--- config.mk ---
export PLATFORM = asap7
export DESIGN_NAME = des_subkey_scheduler_flat
export DESIGN_NICKNAME = d
export VERILOG_FILES = /design/src/rtl/des_pkg.sv /design/src/rtl/des_subkey_scheduler_if.sv /design/src/rtl/des_key_slot_bank.sv /design/src/rtl/des_subkey_scheduler.sv /design/src/flat_wrapper.sv
export SDC_FILE = /design/constraint.sdc
export NUM_CORES = 1
export LEC_CHECK = 0
export BUFFER_PORTS_ARGS = -buffer_cell BUFx2_ASAP7_75t_R
export CORE_ASPECT_RATIO = 0.5
export CORE_MARGIN = 1.2
export CORE_UTILIZATION = 40
export CORNER = BC
export DETAILED_ROUTE_END_ITERATION = 7
export GPL_TIMING_DRIVEN = 1
export HOLD_SLACK_MARGIN = 8.0
export SLEW_MARGIN = 10
export SYNTH_ARGS = -nofsm -noshare
export SYNTH_HDL_FRONTEND = slang
export SYNTH_SLANG_ARGS = --single-unit
--- constraint.sdc ---
# times in ps, capacitances in fF
create_clock -name clk -period 450 [get_ports clk]
set_input_delay 45 -clock clk [delete_from_list [all_inputs] [get_ports clk]]
set_output_delay 45 -clock clk [all_outputs]
set_load 1 [all_outputs]
--- src/rtl/des_pkg.sv ---
// Shared DES key-schedule definitions: rotation schedule, PC1/PC2
// permutation tables and functions, 28-bit rotators, scheduler state type
// and the slot-index width helper used by the interface and the modules.
package des_pkg;

   localparam int unsigned KEY_W      = 64;
   localparam int unsigned HALF_W     = 28;
   localparam int unsigned CD_W       = 56;
   localparam int unsigned SK_W       = 48;
   localparam int unsigned ROUND_W    = 4;
   localparam int unsigned NUM_ROUNDS = 16;

   // Left-rotation amount applied to C,D before round i+1 (index 0 = round 1)
   localparam int unsigned SHIFT_SCHEDULE [NUM_ROUNDS] =
      '{1, 1, 2, 2, 2, 2, 2, 2, 1, 2, 2, 2, 2, 2, 2, 1};

   // Key bit numbers (1 = MSB) feeding C0 (first 28) then D0 (last 28)
   localparam int unsigned PC1_TABLE [CD_W] = '{
      57, 49, 41, 33, 25, 17,  9,  1, 58, 50, 42, 34, 26, 18,
      10,  2, 59, 51, 43, 35, 27, 19, 11,  3, 60, 52, 44, 36,
      63, 55, 47, 39, 31, 23, 15,  7, 62, 54, 46, 38, 30, 22,
      14,  6, 61, 53, 45, 37, 29, 21, 13,  5, 28, 20, 12,  4};

   // C||D bit numbers (1 = MSB) selected into the 48-bit subkey
   localparam int unsigned PC2_TABLE [SK_W] = '{
      14, 17, 11, 24,  1,  5,  3, 28, 15,  6, 21, 10,
      23, 19, 12,  4, 26,  8, 16,  7, 27, 20, 13,  2,
      41, 52, 31, 37, 47, 55, 30, 40, 51, 45, 33, 48,
      44, 49, 39, 56, 34, 53, 46, 42, 50, 36, 29, 32};

   typedef enum logic [0:0] {
      SCHED_IDLE = 1'b0,
      SCHED_RUN  = 1'b1
   } sched_state_e;

   // Slot index width: clog2 of the slot count, never narrower than 1 bit
   function automatic int unsigned sel_width(input int unsigned n);
      return (n > 1) ? $clog2(n) : 1;
   endfunction

   // PC1: 64-bit key to C0||D0, parity bits dropped
   function automatic logic [CD_W-1:0] pc1(input logic [KEY_W-1:0] key);
      logic [CD_W-1:0] cd;
      cd = '0;
      for (int i = 0; i < int'(CD_W); i++)
         cd[6'(int'(CD_W) - 1 - i)] = key[6'(int'(KEY_W) - int'(PC1_TABLE[i]))];
      return cd;
   endfunction

   // PC2: C||D to 48-bit round subkey
   function automatic logic [SK_W-1:0] pc2(input logic [CD_W-1:0] cd);
      logic [SK_W-1:0] sk;
      sk = '0;
      for (int i = 0; i < int'(SK_W); i++)
         sk[6'(int'(SK_W) - 1 - i)] = cd[6'(int'(CD_W) - int'(PC2_TABLE[i]))];
      return sk;
   endfunction

   function automatic logic [HALF_W-1:0] rotl28(input logic [HALF_W-1:0] x,
                                               input logic [1:0] n);
      case (n)
         2'd1:    return {x[HALF_W-2:0], x[HALF_W-1]};
         2'd2:    return {x[HALF_W-3:0], x[HALF_W-1:HALF_W-2]};
         default: return x;
      endcase
   endfunction

   function automatic logic [HALF_W-1:0] rotr28(input logic [HALF_W-1:0] x,
                                               input logic [1:0] n);
      case (n)
         2'd1:    return {x[0], x[HALF_W-1:1]};
         2'd2:    return {x[1:0], x[HALF_W-1:2]};
         default: return x;
      endcase
   endfunction

endpackage

--- src/rtl/des_subkey_scheduler_if.sv ---
// Run-request and subkey-stream handshake bundle of the DES subkey scheduler.
//   start_*  : requester asks for a run on slot start_sel, encrypt/decrypt order
//   sk_*     : one subkey per accepted beat, with round index, last flag, slot
// master = requester/consumer side, slave = scheduler side.
interface des_subkey_scheduler_if #(
   parameter int unsigned NUM_KEYS = 3
);
   import des_pkg::*;

   localparam int unsigned SEL_W = sel_width(NUM_KEYS);

   logic               start_valid;
   logic               start_ready;
   logic [SEL_W-1:0]   start_sel;
   logic               start_decrypt;
   logic               sk_valid;
   logic               sk_ready;
   logic [SK_W-1:0]    subkey;
   logic [ROUND_W-1:0] sk_round;
   logic               sk_last;
   logic [SEL_W-1:0]   sk_sel;

   modport master (
      output start_valid, start_sel, start_decrypt, sk_ready,
      input  start_ready, sk_valid, subkey, sk_round, sk_last, sk_sel
   );

   modport slave (
      input  start_valid, start_sel, start_decrypt, sk_ready,
      output start_ready, sk_valid, subkey, sk_round, sk_last, sk_sel
   );

endinterface

--- src/rtl/des_key_slot_bank.sv ---
// Key slot bank: stores PC1(key) as C0||D0 per slot and flags weak keys.
//   clk, rst_n  : clock, async active-low reset (clears slots and flags)
//   key_wr      : write strobe, key_wr_sel selects slot, out-of-range ignored
//   key_in      : 64-bit DES key, parity bits unused
//   rd_sel      : read slot index, rd_cd returns its C0||D0 (0 if out of range)
//   key_weak    : per-slot weak-key flag
// Optional feature macro: DES_WEAK_KEY_CHECK_EN (without it key_weak is 0).
module des_key_slot_bank
   import des_pkg::*;
#(
   parameter int unsigned NUM_KEYS = 3
) (
   input  logic                                clk,
   input  logic                                rst_n,
   input  logic                                key_wr,
   input  logic [sel_width(NUM_KEYS)-1:0]      key_wr_sel,
   input  logic [KEY_W-1:0]                    key_in,
   input  logic [sel_width(NUM_KEYS)-1:0]      rd_sel,
   output logic [CD_W-1:0]                     rd_cd,
   output logic [NUM_KEYS-1:0]                 key_weak
);

   localparam int unsigned SEL_W = sel_width(NUM_KEYS);

   logic [CD_W-1:0] slot_q [NUM_KEYS];
   logic [CD_W-1:0] wr_cd;

   always_comb wr_cd = pc1(key_in);

   // Slot registers; index compare per slot makes out-of-range writes no-ops
   always_ff @(posedge clk or negedge rst_n) begin
      if (!rst_n) begin
         for (int i = 0; i < int'(NUM_KEYS); i++)
            slot_q[i] <= '0;
      end else begin
         for (int i = 0; i < int'(NUM_KEYS); i++)
            if (key_wr && (key_wr_sel == SEL_W'(i)))
               slot_q[i] <= wr_cd;
      end
   end

   // Read port sees the registered contents, so a same-cycle write is not visible
   always_comb begin
      rd_cd = '0;
      for (int i = 0; i < int'(NUM_KEYS); i++)
         if (rd_sel == SEL_W'(i))
            rd_cd = slot_q[i];
   end

`ifdef DES_WEAK_KEY_CHECK_EN
   logic                wr_weak;
   logic [NUM_KEYS-1:0] weak_q;

   // Weak when each half is uniformly 0 or 1
   always_comb begin
      wr_weak = ((&wr_cd[CD_W-1:HALF_W]) || (~|wr_cd[CD_W-1:HALF_W])) &&
                ((&wr_cd[HALF_W-1:0])    || (~|wr_cd[HALF_W-1:0]));
   end

   always_ff @(posedge clk or negedge rst_n) begin
      if (!rst_n) begin
         weak_q <= '0;
      end else begin
         for (int i = 0; i < int'(NUM_KEYS); i++)
            if (key_wr && (key_wr_sel == SEL_W'(i)))
               weak_q[i] <= wr_weak;
      end
   end

   assign key_weak = weak_q;
`else
   assign key_weak = '0;
`endif

endmodule

--- src/rtl/des_subkey_scheduler.sv ---
// DES key-schedule engine: streams the 16 round subkeys of a stored key slot,
// one per handshake, in encrypt (K1..K16) or decrypt (K16..K1) order.
//   clk, rst_n           : clock, async active-low reset
//   key_wr/key_wr_sel/key_in : slot bank write port
//   bus (slave)          : start request handshake and subkey stream
//   busy                 : a run is in progress
//   key_weak             : per-slot weak-key flag
// Optional feature macro: DES_WEAK_KEY_CHECK_EN (weak-key flagging).
module des_subkey_scheduler
   import des_pkg::*;
#(
   parameter int unsigned NUM_KEYS = 3
) (
   input  logic                             clk,
   input  logic                             rst_n,
   input  logic                             key_wr,
   input  logic [sel_width(NUM_KEYS)-1:0]   key_wr_sel,
   input  logic [KEY_W-1:0]                 key_in,
   des_subkey_scheduler_if.slave            bus,
   output logic                             busy,
   output logic [NUM_KEYS-1:0]              key_weak
);

   localparam int unsigned SEL_W = sel_width(NUM_KEYS);
   localparam logic [0:0]  ST_IDLE = SCHED_IDLE;
   localparam logic [0:0]  ST_RUN  = SCHED_RUN;
   localparam logic [ROUND_W-1:0] LAST_CNT = ROUND_W'(NUM_ROUNDS - 1);

   logic [0:0]         state_q, state_d;
   logic [HALF_W-1:0]  c_q, c_d, d_q, d_d;
   logic [ROUND_W-1:0] cnt_q, cnt_d;
   logic               dec_q, dec_d;
   logic [SEL_W-1:0]   sel_q, sel_d;

   logic [CD_W-1:0]    rd_cd;
   logic               sk_valid_c;
   logic               hs_c;
   logic               last_c;
   logic               start_ready_c;
   logic               start_acc_c;
   logic [1:0]         enc_shift_c;
   logic [1:0]         dec_shift_c;

   des_key_slot_bank #(.NUM_KEYS(NUM_KEYS)) u_bank (
      .clk        (clk),
      .rst_n      (rst_n),
      .key_wr     (key_wr),
      .key_wr_sel (key_wr_sel),
      .key_in     (key_in),
      .rd_sel     (bus.start_sel),
      .rd_cd      (rd_cd),
      .key_weak   (key_weak)
   );

   // State and datapath registers
   always_ff @(posedge clk or negedge rst_n) begin
      if (!rst_n) begin
         state_q <= ST_IDLE;
         c_q     <= '0;
         d_q     <= '0;
         cnt_q   <= '0;
         dec_q   <= 1'b0;
         sel_q   <= '0;
      end else begin
         state_q <= state_d;
         c_q     <= c_d;
         d_q     <= d_d;
         cnt_q   <= cnt_d;
         dec_q   <= dec_d;
         sel_q   <= sel_d;
      end
   end

   // Next-state and handshake logic
   always_comb begin
      sk_valid_c    = (state_q == ST_RUN);
      hs_c          = sk_valid_c && bus.sk_ready;
      last_c        = (cnt_q == LAST_CNT);
      // Accepting on the final beat chains runs without a bubble
      start_ready_c = (state_q == ST_IDLE) || (hs_c && last_c);
      start_acc_c   = bus.start_valid && start_ready_c;
      enc_shift_c   = 2'(SHIFT_SCHEDULE[ROUND_W'(cnt_q + 4'd1)]);
      dec_shift_c   = 2'(SHIFT_SCHEDULE[ROUND_W'(LAST_CNT - cnt_q)]);

      state_d = state_q;
      c_d     = c_q;
      d_d     = d_q;
      cnt_d   = cnt_q;
      dec_d   = dec_q;
      sel_d   = sel_q;

      if (start_acc_c) begin
         state_d = ST_RUN;
         cnt_d   = '0;
         dec_d   = bus.start_decrypt;
         sel_d   = bus.start_sel;
         // Decrypt starts from C0,D0 which equals C16,D16 (28 total shifts)
         if (bus.start_decrypt) begin
            c_d = rd_cd[CD_W-1:HALF_W];
            d_d = rd_cd[HALF_W-1:0];
         end else begin
            c_d = rotl28(rd_cd[CD_W-1:HALF_W], 2'd1);
            d_d = rotl28(rd_cd[HALF_W-1:0], 2'd1);
         end
      end else if (hs_c) begin
         if (last_c) begin
            state_d = ST_IDLE;
         end else begin
            cnt_d = cnt_q + 4'd1;
            if (dec_q) begin
               c_d = rotr28(c_q, dec_shift_c);
               d_d = rotr28(d_q, dec_shift_c);
            end else begin
               c_d = rotl28(c_q, enc_shift_c);
               d_d = rotl28(d_q, enc_shift_c);
            end
         end
      end
   end

   assign bus.sk_valid    = sk_valid_c;
   assign bus.start_ready = start_ready_c;
   assign bus.subkey      = pc2({c_q, d_q});
   assign bus.sk_round    = dec_q ? ROUND_W'(LAST_CNT - cnt_q) : cnt_q;
   assign bus.sk_last     = last_c;
   assign bus.sk_sel      = sel_q;
   assign busy            = sk_valid_c;

endmodule

--- src/flat_wrapper.sv ---
// flat-port wrapper written by rule: the top's interface ports become plain ports
module des_subkey_scheduler_flat import des_pkg::*;
#(
   parameter int unsigned NUM_KEYS = 3
)
  (clk, rst_n, key_wr, key_wr_sel, key_in, busy, key_weak, bus_start_valid, bus_start_sel, bus_start_decrypt, bus_sk_ready, bus_start_ready, bus_sk_valid, bus_subkey, bus_sk_round, bus_sk_last, bus_sk_sel);
  des_subkey_scheduler_if #(.NUM_KEYS(NUM_KEYS)) bus_i ();
  input  logic clk;
  input  logic rst_n;
  input  logic key_wr;
  input  logic [sel_width(NUM_KEYS)-1:0] key_wr_sel;
  input  logic [KEY_W-1:0] key_in;
  output logic busy;
  output logic [NUM_KEYS-1:0] key_weak;
  input wire logic [$bits(bus_i.start_valid)-1:0] bus_start_valid;
  input wire logic [$bits(bus_i.start_sel)-1:0] bus_start_sel;
  input wire logic [$bits(bus_i.start_decrypt)-1:0] bus_start_decrypt;
  input wire logic [$bits(bus_i.sk_ready)-1:0] bus_sk_ready;
  output wire logic [$bits(bus_i.start_ready)-1:0] bus_start_ready;
  output wire logic [$bits(bus_i.sk_valid)-1:0] bus_sk_valid;
  output wire logic [$bits(bus_i.subkey)-1:0] bus_subkey;
  output wire logic [$bits(bus_i.sk_round)-1:0] bus_sk_round;
  output wire logic [$bits(bus_i.sk_last)-1:0] bus_sk_last;
  output wire logic [$bits(bus_i.sk_sel)-1:0] bus_sk_sel;
  assign bus_i.start_valid = bus_start_valid;
  assign bus_i.start_sel = bus_start_sel;
  assign bus_i.start_decrypt = bus_start_decrypt;
  assign bus_i.sk_ready = bus_sk_ready;
  assign bus_start_ready = bus_i.start_ready;
  assign bus_sk_valid = bus_i.sk_valid;
  assign bus_subkey = bus_i.subkey;
  assign bus_sk_round = bus_i.sk_round;
  assign bus_sk_last = bus_i.sk_last;
  assign bus_sk_sel = bus_i.sk_sel;
  des_subkey_scheduler #(.NUM_KEYS(NUM_KEYS)) u_core (.clk(clk), .rst_n(rst_n), .key_wr(key_wr), .key_wr_sel(key_wr_sel), .key_in(key_in), .bus(bus_i), .busy(busy), .key_weak(key_weak));
endmodule
Yosys cells after proc, flatten, opt, wreduce, memory -nomap -nowiden

Memory sizes are Yosys's and may differ from the RTL's.
Cells that the tools add are included.

Flip-flop bits (word level): 112
Bits in read-only memories: 1024
Output and inout port bits: 61
Logic and storage cells: 72
Memories kept: 2

Memories:

| memory           | depth | width | rd ports | clocked after Yosys merged registers in | wr ports | RTL line                   | text |
|---|---|---|---|---|---|---|---|
| (name not given) | 16    | 32    | 1        | 0                                       | 0        | des_subkey_scheduler.sv:82 | `enc_shift_c = 2'(SHIFT_SCHEDULE[ROUND_W'(cnt_q + 4'd1)]);` |
| (name not given) | 16    | 32    | 1        | 0                                       | 0        | des_subkey_scheduler.sv:83 | `dec_shift_c = 2'(SHIFT_SCHEDULE[ROUND_W'(LAST_CNT - cnt_q)]);` |

$add $sub $neg: 2
Magnitude comparators: 2
Equal/unequal tests: 11
Muxes and demuxes: 28
Bitwise operators: 3
Reductions and logical operators: 15

Operators with widths:

| operator                                                               | count |
|---|---|
| 28-bit two-way mux                                                     | 10 |
| 28-bit one-hot mux with 2 select lines                                 | 4 |
| 32-bit two-way mux                                                     | 2 |
| 56-bit two-way mux                                                     | 1 |
| 4-bit two-way mux                                                      | 4 |
| 5-bit greater-or-equal comparator (second input constant)              | 2 |
| 4-bit inverter with 5-bit output                                       | 2 |
| 2-bit by 1-bit equality test with 1-bit output (second input constant) | 4 |
| 2-bit equality test (second input constant)                            | 4 |
| 2-bit two-way mux                                                      | 4 |
| 1-bit logical AND                                                      | 6 |
| 4-bit by 1-bit adder with 4-bit output (second input constant)         | 1 |
| 4-bit equality test (second input constant)                            | 1 |
| 2-bit logical NOT                                                      | 2 |
| 4-bit != test (second input constant)                                  | 1 |
| 2-bit AND reduction                                                    | 2 |
| 4-bit AND reduction                                                    | 1 |
| 2-bit nonzero test                                                     | 2 |
| 4-bit nonzero test                                                     | 1 |
| 4-bit subtractor (first input constant)                                | 1 |
| 1-bit two-way mux                                                      | 3 |
| 2-bit by 1-bit != test with 1-bit output (second input constant)       | 1 |
| 1-bit logical OR                                                       | 1 |
| 1-bit inverter                                                         | 1 |

Longest topological paths before layout

Gate-level depths: netlist of the first run.

Depth in word-level cells: 11
Depth in mapped cells: 9
Depth with buffers taken out: 5

Hierarchy

From an unflattened synthesis of the first run, not the netlist that was laid out.

Cell total of the unflattened synthesis: 1065
Area total of the unflattened synthesis: 127.254 sq um

Modules (own cells, without submodules):

| module               | instances | cells each | area an instance (sq um) |
|---|---|---|---|
| des_subkey_scheduler | 1         | 750        | 86.314 |
| des_key_slot_bank    | 1         | 315        | 40.941 |

Worst setup path before layout of the first run

No wires, ideal clock.

Path type: register -> register
From: register u_core.cnt_q[0]
To: register u_core.d_q[12]
Setup time: 15.3 ps
Data arrival time: 195.8 ps
Data required time: 434.7 ps
Path slack: 238.9 ps
Stages on the path, launching flop included: 8
Period minus slack after synthesis: 211.1 ps
Path through: DFFASRHQNx1 > BUFx6f > AOI211x1 > BUFx6f > OR3x1 > OA211x2 > OR3x2 > NAND3x2

Word-level cells in the longest chain between the ends: 11
Elaborated cells between the ends (all ways): 31
Those cells by class: add/sub (2); order compare (2); eq/ne (7); mux (10); bitwise (2); reduce/logical (6); memory (2)

Ends and longest elaborated chain:

| what                                                                       | RTL line                                               | text |
|---|---|---|
| start: declaration                                                         | des_subkey_scheduler.sv:31                             | `logic [ROUND_W-1:0] cnt_q, cnt_d;` |
| start signal: assignment                                                   | des_subkey_scheduler.sv:68                             | `cnt_q <= cnt_d;` |
| 4-bit by 1-bit adder with 4-bit output or 4-bit subtractor (tied branches) | des_subkey_scheduler.sv:82, des_subkey_scheduler.sv:83 |  |
| 4-bit inverter with 5-bit output (on tied branches)                        | des_subkey_scheduler.sv:82, des_subkey_scheduler.sv:83 |  |
| memory read 16 x 32 bit, or another cell as far along                      | n/a                                                    |  |
| 2-bit two-way mux (on tied branches) (2 in a row)                          | des_subkey_scheduler.sv:82, des_subkey_scheduler.sv:83 |  |
| 2-bit equality test, or another cell as far along                          | des_pkg.sv:61                                          | `case (n)` |
| 28-bit one-hot mux with 2 select lines (on tied branches)                  | des_pkg.sv:61, des_pkg.sv:70                           |  |
| 28-bit two-way mux                                                         | des_subkey_scheduler.sv:110                            | `if (dec_q) begin` |
| 28-bit two-way mux                                                         | des_subkey_scheduler.sv:106                            | `if (last_c) begin` |
| 28-bit two-way mux                                                         | des_subkey_scheduler.sv:105                            | `end else if (hs_c) begin` |
| 28-bit two-way mux                                                         | des_subkey_scheduler.sv:92                             | `if (start_acc_c) begin` |
| end signal: assignment                                                     | des_subkey_scheduler.sv:60                             | `d_q <= '0;` |
| end signal: assignment                                                     | des_subkey_scheduler.sv:67                             | `d_q <= d_d;` |
| end: declaration                                                           | des_subkey_scheduler.sv:30                             | `logic [HALF_W-1:0] c_q, c_d, d_q, d_d;` |

Parallel ways exist; a longest one is shown, timed or not. The select of a mux whose other input is x is not followed.
A chain may end at the register's enable or synchronous reset.

Worst setup path after layout of the first run

From: register u_core.cnt_q[0]
To: register u_core.d_q[23]

Same word-level chain as after synthesis.

==> impl_metrics.tcl, run 1 <==
set metrics [dict create \
    status "finished clean" \
    wl_mm 2.443 \
    m4WireLength_microns 200 \
    period_share_pct 74.21 \
    finalMaxSlewViolations 0 \
    max_slew_margin_pct 27.54 \
    m3_length_mm 1.112 \
    maxCapViolations 0 \
    h-tree-depth 3 \
    power.switching_mw 1.065 \
    p_clk_share_pct 11.1 \
    avgRoutedWirePerCell_microns 2.409 \
    ys_ff_latch 112 \
    cp-end-kind "flip-flop" \
    r2r_start "u_core.cnt_q[0]" \
    layout_commonest_cell "AO21x1" \
    finalHoldViolations 0 \
    cts_buffer_depth 2 \
    die_height_microns 14.31 \
    clkSinkCount 112 \
    syn_to_final_growth_pct 6.349 \
    cts_tree "done" \
    io_pins 135 \
    setup_viol 0 \
    final-seq-area_sq_um 42.46 \
    ys_seq_area_share_pct 37.42 \
    grt_max_degree 85 \
    postLayoutSetupSlackWorst_ps 116.1 \
    drc 0 \
    layout-drive-gt1-share_pct 26.51 \
    vdd_drop_max_uv 5948 \
    critical_path_class "reg2reg" \
    hp-start "key_in[1]" \
    nFillCells 1407 \
    fin_crit_ps 333.9 \
    dieArea_sq_um 375.1 \
    syn_avg_cell_area_sq_um 0.1364 \
    numCtsBuffers 9 \
    synthCells 832 \
    wl_m2_mm 1.056 \
    overflow 0 \
    crit_fanout 38 \
    via_per_inst 7.970 \
    hold_path.class "in2reg" \
    syn_area_sq_um 113.4 \
    startpoint "u_core.cnt_q[0]" \
    grt.total_usage_pct 7.978 \
    die_x_microns 26.22 \
    cts.clk_slew.worst_paths_ps 18 \
    vias 8082 \
    grt_pass1_vias 7188 \
    power.leakage_nw 54.73 \
    grt_setup_unrepaired "no" \
    postCtsSetupBuffers 0 \
    clock_latency_ps 47 \
    final_nets 997 \
    p_int_mw 1.429 \
    max_clock_freq_ghz 2.994 \
    pwr-share-seq_pct 28.9 \
    antenna_cells 0 \
    worst_slew_pin_slew_ps 231.9 \
    swShare_pct 42.71 \
    clock-root-buffer "BUFx8" \
    gp_congestion 0.5388 \
    tns_ps 0 \
    coreArea_sq_um 275.9 \
    ant_nets 0 \
    hpwl_mm 1.553 \
    fin_skew_ps 5.371 \
    critPathArrivalTime_ps 374 \
    critPathRequiredTime_ps 490 \
    ctsHoldBuffers 2 \
    ys_warn_count 1 \
    num_rows 43 \
    mostFrequentLayoutCells "136 x AO21x1, 112 x DFFASRHQNx1, 112 x TIEHIx1" \
    initial_utilization_pct 41.13 \
    port-buffer-count 61 \
    dr.pass1.iters 4 \
    ys_types 41 \
    cts_resized 0 \
    drt_iter0_drc 287 \
    multiInputGateArea_sq_um 58.00 \
    dp_slack_ps 129.9 \
    cp-start-kind "flip-flop" \
    p_comb_share_pct 60.0 \
    grt_pass1_wl_mm 3.864 \
    p_per_area_nw_per_um2 20670 \
]
## final cells by class
class | instances | area share [%]
Inverter | 60 | 2.175
Sequential cell | 112 | 35.19
Timing Repair Buffer | 72 | 4.508
Clock buffer | 10 | 1.498
Tap cell | 86 | 2.079
Clock inverter | 6 | 1.511
Multi-Input combinational cell | 531 | 48.07
Tie cell | 137 | 4.967
## cells by family (layout without fill, tap and decap cells)
| group | after synthesis | count (layout) | synth area share (%) |
|---|---|---|---|
| other cells | 2 | 137 | 0.07711 |
| xor+xnor | 5 | 5 | 0.7069 |
| simple gates | 169 | 169 | 14.41 |
| compound gates | 357 | 357 | 36.01 |
| buf+inv | 187 | 148 | 11.37 |
| flops | 112 | 112 | 37.42 |
## synth_stat cells (all sizes together)
cell type	count	share of area [%]
OR3	37	2.9
OA22	10	1.3
NOR3	2	0.28
AO22	19	2.3
AO32	8	0.82
OAI21	17	1.7
AND3	8	0.62
OR2	6	0.54
NAND2	20	1.5
DFFASRHQN	112	37
XOR2	4	0.57
TIELO	1	0.039
NAND3	6	1.3
AOI221	10	1.8
AO221	6	0.77
OA211	33	3.4
OR4	9	0.81
INV	60	2.3
OA31	1	0.19
NOR2	50	4.0
OR5	1	0.10
AOI21	22	2.3
AO21	136	10
AND4	1	0.10
OA21	53	4.8
TIEHI	1	0.039
AND2	29	2.2
AOI211	28	4.3
OAI22	9	1.2
XNOR2	1	0.14
BUF	127	9.1
AOI22	2	0.26
OA222	3	0.46
## worst paths after layout
path,endpoint,slack [ps],cells past startpoint
min in group asynchronous,u_core.d_q[2],17,3
hold reg to reg,u_core.c_q[22],43,1
setup / recovery,u_core.d_q[23],116,4
hold / removal,u_core.u_bank.slot_q[27],12,2
setup reg to reg,u_core.d_q[23],116,4
max in group asynchronous,u_core.u_bank.slot_q[64],347,3
## power by group through the flow
stage,sequential (mW),clock [mW],combinational (mW)
global placement,0.726,0,1.48
CTS,0.718,0.282,1.49
finish,0.721,0.277,1.50
floorplan,0.687,0,1.42
global route,0.731,0.292,1.57
detailed placement,0.727,0,1.49
## state kept, by name (all words and copies together), names as in the netlist
register	cells
u_core.u_bank.slot_q	48
u_core.c_q	28
u_core.d_q	28
u_core.cnt_q	4
u_core.bus.sk_sel	2
u_core.bus.sk_valid	1
u_core.dec_q	1
## per-stage QoR
stage | util (%) | hold WS [ps] | cells | area (sq um) | power, mW
2_1_floorplan | - | 28.10 | 967 | 119.4 | 2.106
3_3_place_gp | 42.37 | 40.75 | 996 | 116.9 | 2.206
3_5_place_dp | 42.37 | 40.50 | 996 | 116.9 | 2.215
4_1_cts | 43.74 | 8.058 | 1014 | 120.7 | 2.494
5_1_grt | 43.74 | 8.853 | 1014 | 120.7 | 2.597
6_report | 43.74 | 11.70 | 1014 | 120.7 | 2.494
## worst max-delay path, stage by stage, from the launching register on
cell and delay [ps]:
DFFASRHQNx1 68, OR4x1 34, AND3x1 82, NOR2x2 84, AO32x1 46
## per-layer routing
layer	part of all wire, %	vias up	global-route usage (%)
M7	0	-	0
M6	0	0	0
M5	3.0	0	2.170
M4	8.2	80	2.375
M3	46	462	14.34
M2	43	4597	20.35
M1	-	2943	-
No activity file was read; power rests on OpenSTA's default activity.
==> inputs of run 2 (changes only) <==
==> constraint.sdc (replaced) <==
# times in ps, capacitances in fF
create_clock -name clk -period 294 [get_ports clk]
set_input_delay 29.4 -clock clk [delete_from_list [all_inputs] [get_ports clk]]
set_output_delay 29.4 -clock clk [all_outputs]
set_load 1 [all_outputs]
==> run 2 against run 1 <==
Utilization rose by 1.3 points; cell area grew 2.9%; first-iteration DRC count decreased by 10%; sequential power increased by 53%; power is 53% higher; sequential share of layout area shrank 1.0 points; clock power is 46% higher; non-clock buffer count up 47; die area stayed put; cell count increased by 4.6%; worst setup slack worse by 89 ps; critical path depth increased by 2; critical path type unchanged.
==> impl_metrics.tcl, run 2 (synthesized netlist as in run 1, its figures left out) <==
set metrics [dict create \
    status "finished clean" \
    wl_mm 2.486 \
    grt_max_degree 85 \
    grt_pass1_wl_mm 3.930 \
    critPathRequiredTime_ps 326 \
    grt_pass1_vias 7442 \
    vdd_drop_max_uv 9895 \
    maxCapViolations 0 \
    io_pins 135 \
    hpwl_mm 1.621 \
    layout_commonest_cell "AO21x1" \
    fin_skew_ps 3.708 \
    critPathBufInv 1 \
    cpMaxStageDelayCell "DFFASRHQNx1" \
    die_x_microns 26.22 \
    initial_utilization_pct 41.13 \
    crit_chain "AOI211x1 -> BUFx6f -> OR3x1 -> OA211x2 -> OR3x2 -> NAND3x2" \
    dp_slack_ps 39.05 \
    grt.total_usage_pct 8.087 \
    vias 8231 \
    reg2reg_depth 6 \
    period_share_pct 90.88 \
    reg2reg_slack_ps 27 \
    power.leakage_nw 57.42 \
    largest_reg_flops 48 \
    r2r_end "u_core.d_q[20]" \
    nFillCells 1466 \
    worstSetupEndpoint "u_core.d_q[20]" \
    clkSinkCount 112 \
    drc 0 \
    p_clk_share_pct 10.6 \
    postLayoutSetupSlackWorst_ps 26.82 \
    layout-drive-gt1-share_pct 30.05 \
    syn_to_final_growth_pct 9.459 \
    crit_fanout 51 \
    tns_ps 0 \
    cts_buffer_depth 2 \
    avgRoutedWirePerCell_microns 2.343 \
    swShare_pct 43.11 \
    hold_path.class "in2reg" \
    p_per_area_nw_per_um2 30710 \
    coreArea_sq_um 275.9 \
    critPathArrivalTime_ps 299 \
    startpoint "u_core.cnt_q[0]" \
    cp.depth 6 \
    p_comb_share_pct 60.5 \
    max_clock_freq_ghz 3.743 \
    num_rows 43 \
    cts.clk_slew.worst_paths_ps 17 \
    fin_crit_ps 267.2 \
    r2r_start "u_core.cnt_q[0]" \
    finalMaxSlewViolations 0 \
    antenna_cells 0 \
    power.switching_mw 1.644 \
    ant_nets 0 \
    numCtsBuffers 9 \
    cp-end-kind "flip-flop" \
    p_int_mw 2.169 \
    via_per_inst 7.758 \
    dr.pass1.iters 4 \
    worst_slew_pin_slew_ps 148.4 \
    postCtsSetupBuffers 0 \
    pwr-share-seq_pct 28.9 \
    cts_tree "done" \
    mostFrequentLayoutCells "136 x AO21x1, 112 x DFFASRHQNx1, 112 x TIEHIx1" \
    critical_path_class "reg2reg" \
    cp_top_family "simple AND/OR/NAND/NOR gates" \
    drt_iter0_drc 257 \
    overflow 0 \
    final_nets 1044 \
    setup_viol 0 \
    cp-start-kind "flip-flop" \
    port-buffer-count 61 \
    die_height_microns 14.31 \
    grt_setup_unrepaired "no" \
    h-tree-depth 3 \
    clock-root-buffer "BUFx8" \
    reg.largest.list "u_core.u_bank.slot_q (48), u_core.c_q (28), u_core.d_q (28)" \
    clock_latency_ps 47 \
    finalHoldViolations 0 \
    cp_slowest_stage_delay_ps 67 \
    max_slew_margin_pct 53.63 \
    regMostFlops "u_core.u_bank.slot_q" \
    dieArea_sq_um 375.1 \
    gp_congestion 0.5444 \
]
-- run 2: metrics by stage --
step	util, %	hold slack, ps	cell area, sq um	std cells	total power, mW
after global placement	42.92	43.06	118.4	1010	3.381
after CTS	44.94	8.011	124.0	1058	3.810
after floorplan	-	12.50	119.4	967	3.223
final	45.02	11.95	124.2	1061	3.813
after global routing	45.02	8.857	124.2	1061	3.965
after detailed placement	42.92	43.77	118.4	1010	3.399
-- run 2: routing by layer --
metal,global-route usage [%],wire length [microns],vias to the layer above
M6,0,0,0
M2,20.75,1087,4645
M5,1.944,69,0
M7,0,0,-
M3,14.51,1122,471
M1,-,-,3039
M4,2.551,207,76
-- run 2: worst min path at each step --
| stage | startpoint | end | cells after the start |
|---|---|---|---|
| 2_1_floorplan | rst_n | u_core.bus.sk_sel[0] | 0 |
| 3_3_place_gp | u_core.c_q[22] | u_core.c_q[22] | 1 |
| 3_5_place_dp | u_core.d_q[2] | u_core.d_q[2] | 1 |
| 4_1_cts | key_in[10] | u_core.u_bank.slot_q[18] | 3 |
| 5_1_grt | key_in[20] | u_core.u_bank.slot_q[29] | 3 |
| 6_report | key_in[20] | u_core.u_bank.slot_q[85] | 3 |
-- run 2: power groups by stage --
| stage | combinational [mW] | sequential [mW] | clock (mW) |
|---|---|---|---|
| global placement | 2.27 | 1.11 | 0 |
| finish | 2.31 | 1.10 | 0.404 |
| global route | 2.42 | 1.12 | 0.427 |
| floorplan | 2.17 | 1.05 | 0 |
| detailed placement | 2.28 | 1.11 | 0 |
| CTS | 2.30 | 1.10 | 0.410 |
-- run 2: final cells by class --
cell class                      instances  area (sq um)  share of cell area [%]
Clock inverter                          7         1.662                   1.338
Tap cell                               86         2.508                   2.019
Sequential cell                       112         42.46                   34.19
Inverter                               60         2.624                   2.113
Timing Repair Buffer                  119         9.360                   7.538
Clock buffer                            9         1.575                   1.268
Tie cell                              137         5.992                   4.826
Multi-Input combinational cell        531         58.00                   46.71
-- run 2: worst reg2reg max path, stage delays in order (launching register included) --
cell	delay, ps
DFFASRHQNx1	67
AOI211x1	38
BUFx6f	32
OR3x1	49
OA211x2	28
OR3x2	29
NAND3x2	12
-- run 2: what timing repair did --
| item | 4_1_cts | 5_1_grt |
|---|---|---|
| hold endpoints to repair | 70 | 4 |
| hold buffers | 32 | 3 |
| resized for setup | 0 | 0 |
==> inputs of run 3 (changes only) <==
--- a/config.mk
+++ b/config.mk
@@ -8,11 +8,12 @@
 export BUFFER_PORTS_ARGS = -buffer_cell BUFx2_ASAP7_75t_R
 export CORE_ASPECT_RATIO = 0.5
 export CORE_MARGIN = 1.2
-export CORE_UTILIZATION = 40
+export CORE_UTILIZATION = 53
 export CORNER = BC
 export DETAILED_ROUTE_END_ITERATION = 7
 export GPL_TIMING_DRIVEN = 1
 export HOLD_SLACK_MARGIN = 8.0
+export PLACE_DENSITY = 0.79
 export SLEW_MARGIN = 10
 export SYNTH_ARGS = -nofsm -noshare
 export SYNTH_HDL_FRONTEND = slang
==> run 3 against run 2 <==
Routed wire length is 9.1% lower; clock power is 19% lower; sequential share of layout area rose by 0.42 points; worst hold slack better by 0.84 ps; die area down 22%; clock skew increased by 0.92 ps; global-route usage grew 1.3 points; register-to-register slack got worse by 3 ps; worst setup slack worse by 2.8 ps; critical path type unchanged; power shrank 1.8%; utilization grew 15 points; cell area fell by 1.2%.
==> impl_metrics.tcl, run 3 (synthesized netlist as in run 1, its figures left out) <==
set metrics [dict create \
    status "finished clean" \
    post-place-cells 997 \
    ant_nets 0 \
    dp_slack_ps 40.76 \
    p_int_mw 2.139 \
    p_clk_share_pct 8.7 \
    hpwl_mm 1.486 \
    nFillCells 1082 \
    grt.total_usage_pct 9.342 \
    numCtsBuffers 9 \
    tns_ps 0 \
    cp-start-kind "flip-flop" \
    p_total_mw 3.743 \
    layout-drive-gt1-share_pct 30.12 \
    gp_congestion 0.5487 \
    num_rows 37 \
    p_comb_share_pct 62.1 \
    initial_utilization_pct 55.05 \
    placed_area_sq_um 118.0 \
    drt_iter0_drc 313 \
    io_pins 135 \
    max_clock_freq_ghz 3.704 \
    via_per_inst 7.928 \
    reg.largest.list "u_core.u_bank.slot_q (48), u_core.c_q (28), u_core.d_q (28)" \
    clock-root-buffer "BUFx4" \
    postCtsSetupBuffers 0 \
    clkSinkCount 112 \
    pwr-share-seq_pct 29.2 \
    period_share_pct 91.83 \
    cp_slowest_stage_delay_ps 62 \
    p_per_area_nw_per_um2 30510 \
    regMostFlops "u_core.u_bank.slot_q" \
    critPathBufInv 1 \
    swShare_pct 42.85 \
    overflow 0 \
    drc 0 \
    h-tree-depth 3 \
    vdd_drop_max_uv 10110 \
    fin_skew_ps 4.633 \
    max_slew_margin_pct 44.25 \
    critPathArrivalTime_ps 309 \
    cts_tree "done" \
    cts_buffer_depth 2 \
    hold_path.class "in2async" \
    power.switching_mw 1.604 \
    crit_fanout 66 \
    largest_reg_flops 48 \
    finalHoldViolations 0 \
    dieArea_sq_um 294.3 \
    antenna_cells 0 \
    port-buffer-count 61 \
    fin_crit_ps 270.0 \
    crit_chain "AOI211x1 -> BUFx6f -> OR3x1 -> OA211x2 -> OR3x2 -> NAND3x2" \
    coreArea_sq_um 206.1 \
    layout_commonest_cell "AO21x1" \
    vias 8324 \
    power.leakage_nw 56.82 \
    grt_pass1_vias 7394 \
    maxCapViolations 0 \
    cp_top_family "simple AND/OR/NAND/NOR gates" \
    die_x_microns 23.09 \
    dr.pass1.iters 4 \
    grt_setup_unrepaired "no" \
    clock_latency_ps 53 \
    mostFrequentLayoutCells "136 x AO21x1, 112 x DFFASRHQNx1, 112 x TIEHIx1" \
    cts.clk_slew.worst_paths_ps 25 \
    utilization_pct 59.53 \
    avgRoutedWirePerCell_microns 2.151 \
    critPathRequiredTime_ps 333 \
    fin_cells 1050 \
    setup_viol 0 \
    final_area_sq_um 122.7 \
    postLayoutSetupSlackWorst_ps 24.02 \
    critical_path_class "reg2reg" \
    die_height_microns 12.75 \
    finalMaxSlewViolations 0 \
    holdWs_ps 12.79 \
    cpMaxStageDelayCell "DFFASRHQNx1" \
    worst_slew_pin_slew_ps 178.4 \
    cp-end-kind "flip-flop" \
    grt_pass1_wl_mm 3.666 \
    final_nets 1046 \
    wl_mm 2.259 \
    grt_max_degree 113 \
    syn_to_final_growth_pct 8.135 \
]
-- run 3: cell types whose count changed in the layout (fill, tap and decap cells not counted) --
cell,delta
BUFx8,-8
BUFx3,-1
CKINVDCx6p67,-2
INVx4,-1
INVx3,+1
BUFx12,+1
BUFx4,+9
BUFx2,+3
CKINVDCx8,-1
-- run 3: cell type report --
type,instances,area (sq um),area share (%)
Clock inverter,4,0.6269,0.5111
Sequential cell,112,42.46,34.61
Timing Repair Buffer,121,9.492,7.737
Multi-Input combinational cell,531,58.00,47.28
Tie cell,137,5.992,4.885
Tap cell,74,2.158,1.759
Clock buffer,11,1.327,1.082
Inverter,60,2.624,2.139
-- run 3: worst min-delay path: stages --
cell	delay, ps
BUFx2	10
BUFx2	12
BUFx6f	35
-- run 3: what timing repair did --
action / in CTS / in global routing
resized for setup: 0 / 0
hold endpoints to repair: 52 / 1
hold buffers: 37 / 1
-- run 3: power by group through the flow --
stage,logic [mW],registers [mW],clock network (mW)
after floorplan,2.17,1.05,0
after global placement,2.26,1.10,0
after detailed placement,2.28,1.10,0
after CTS,2.30,1.09,0.329
after global routing,2.42,1.11,0.343
final,2.32,1.09,0.326
-- run 3: worst paths after layout --
| kind | start | depth (start not counted) | to | slack, ps |
|---|---|---|---|---|
| worst max-delay path | u_core.cnt_q[3] | 6 | u_core.d_q[12] | 24 |
| worst min-delay path | rst_n | 3 | u_core.u_bank.slot_q[29] | 13 |
| worst max register to register | u_core.cnt_q[3] | 6 | u_core.d_q[12] | 24 |
| worst min register to register | u_core.c_q[22] | 1 | u_core.c_q[22] | 43 |
| max in group asynchronous | rst_n | 3 | u_core.c_q[16] | 233 |
| min in group clk | key_in[3] | 4 | u_core.u_bank.slot_q[11] | 13 |
-- run 3: per-layer routing --
layer | up-vias | wire (microns) | share of wire (%) | GRT usage [%]
M1 | 3041 | - | - | -
M2 | 4592 | 862 | 38 | 23.56
M3 | 620 | 1074 | 48 | 17.69
M4 | 71 | 266 | 12 | 2.594
M5 | 0 | 56 | 2.5 | 1.982
M6 | 0 | 0 | 0 | 0
M7 | - | 0 | 0 | 0
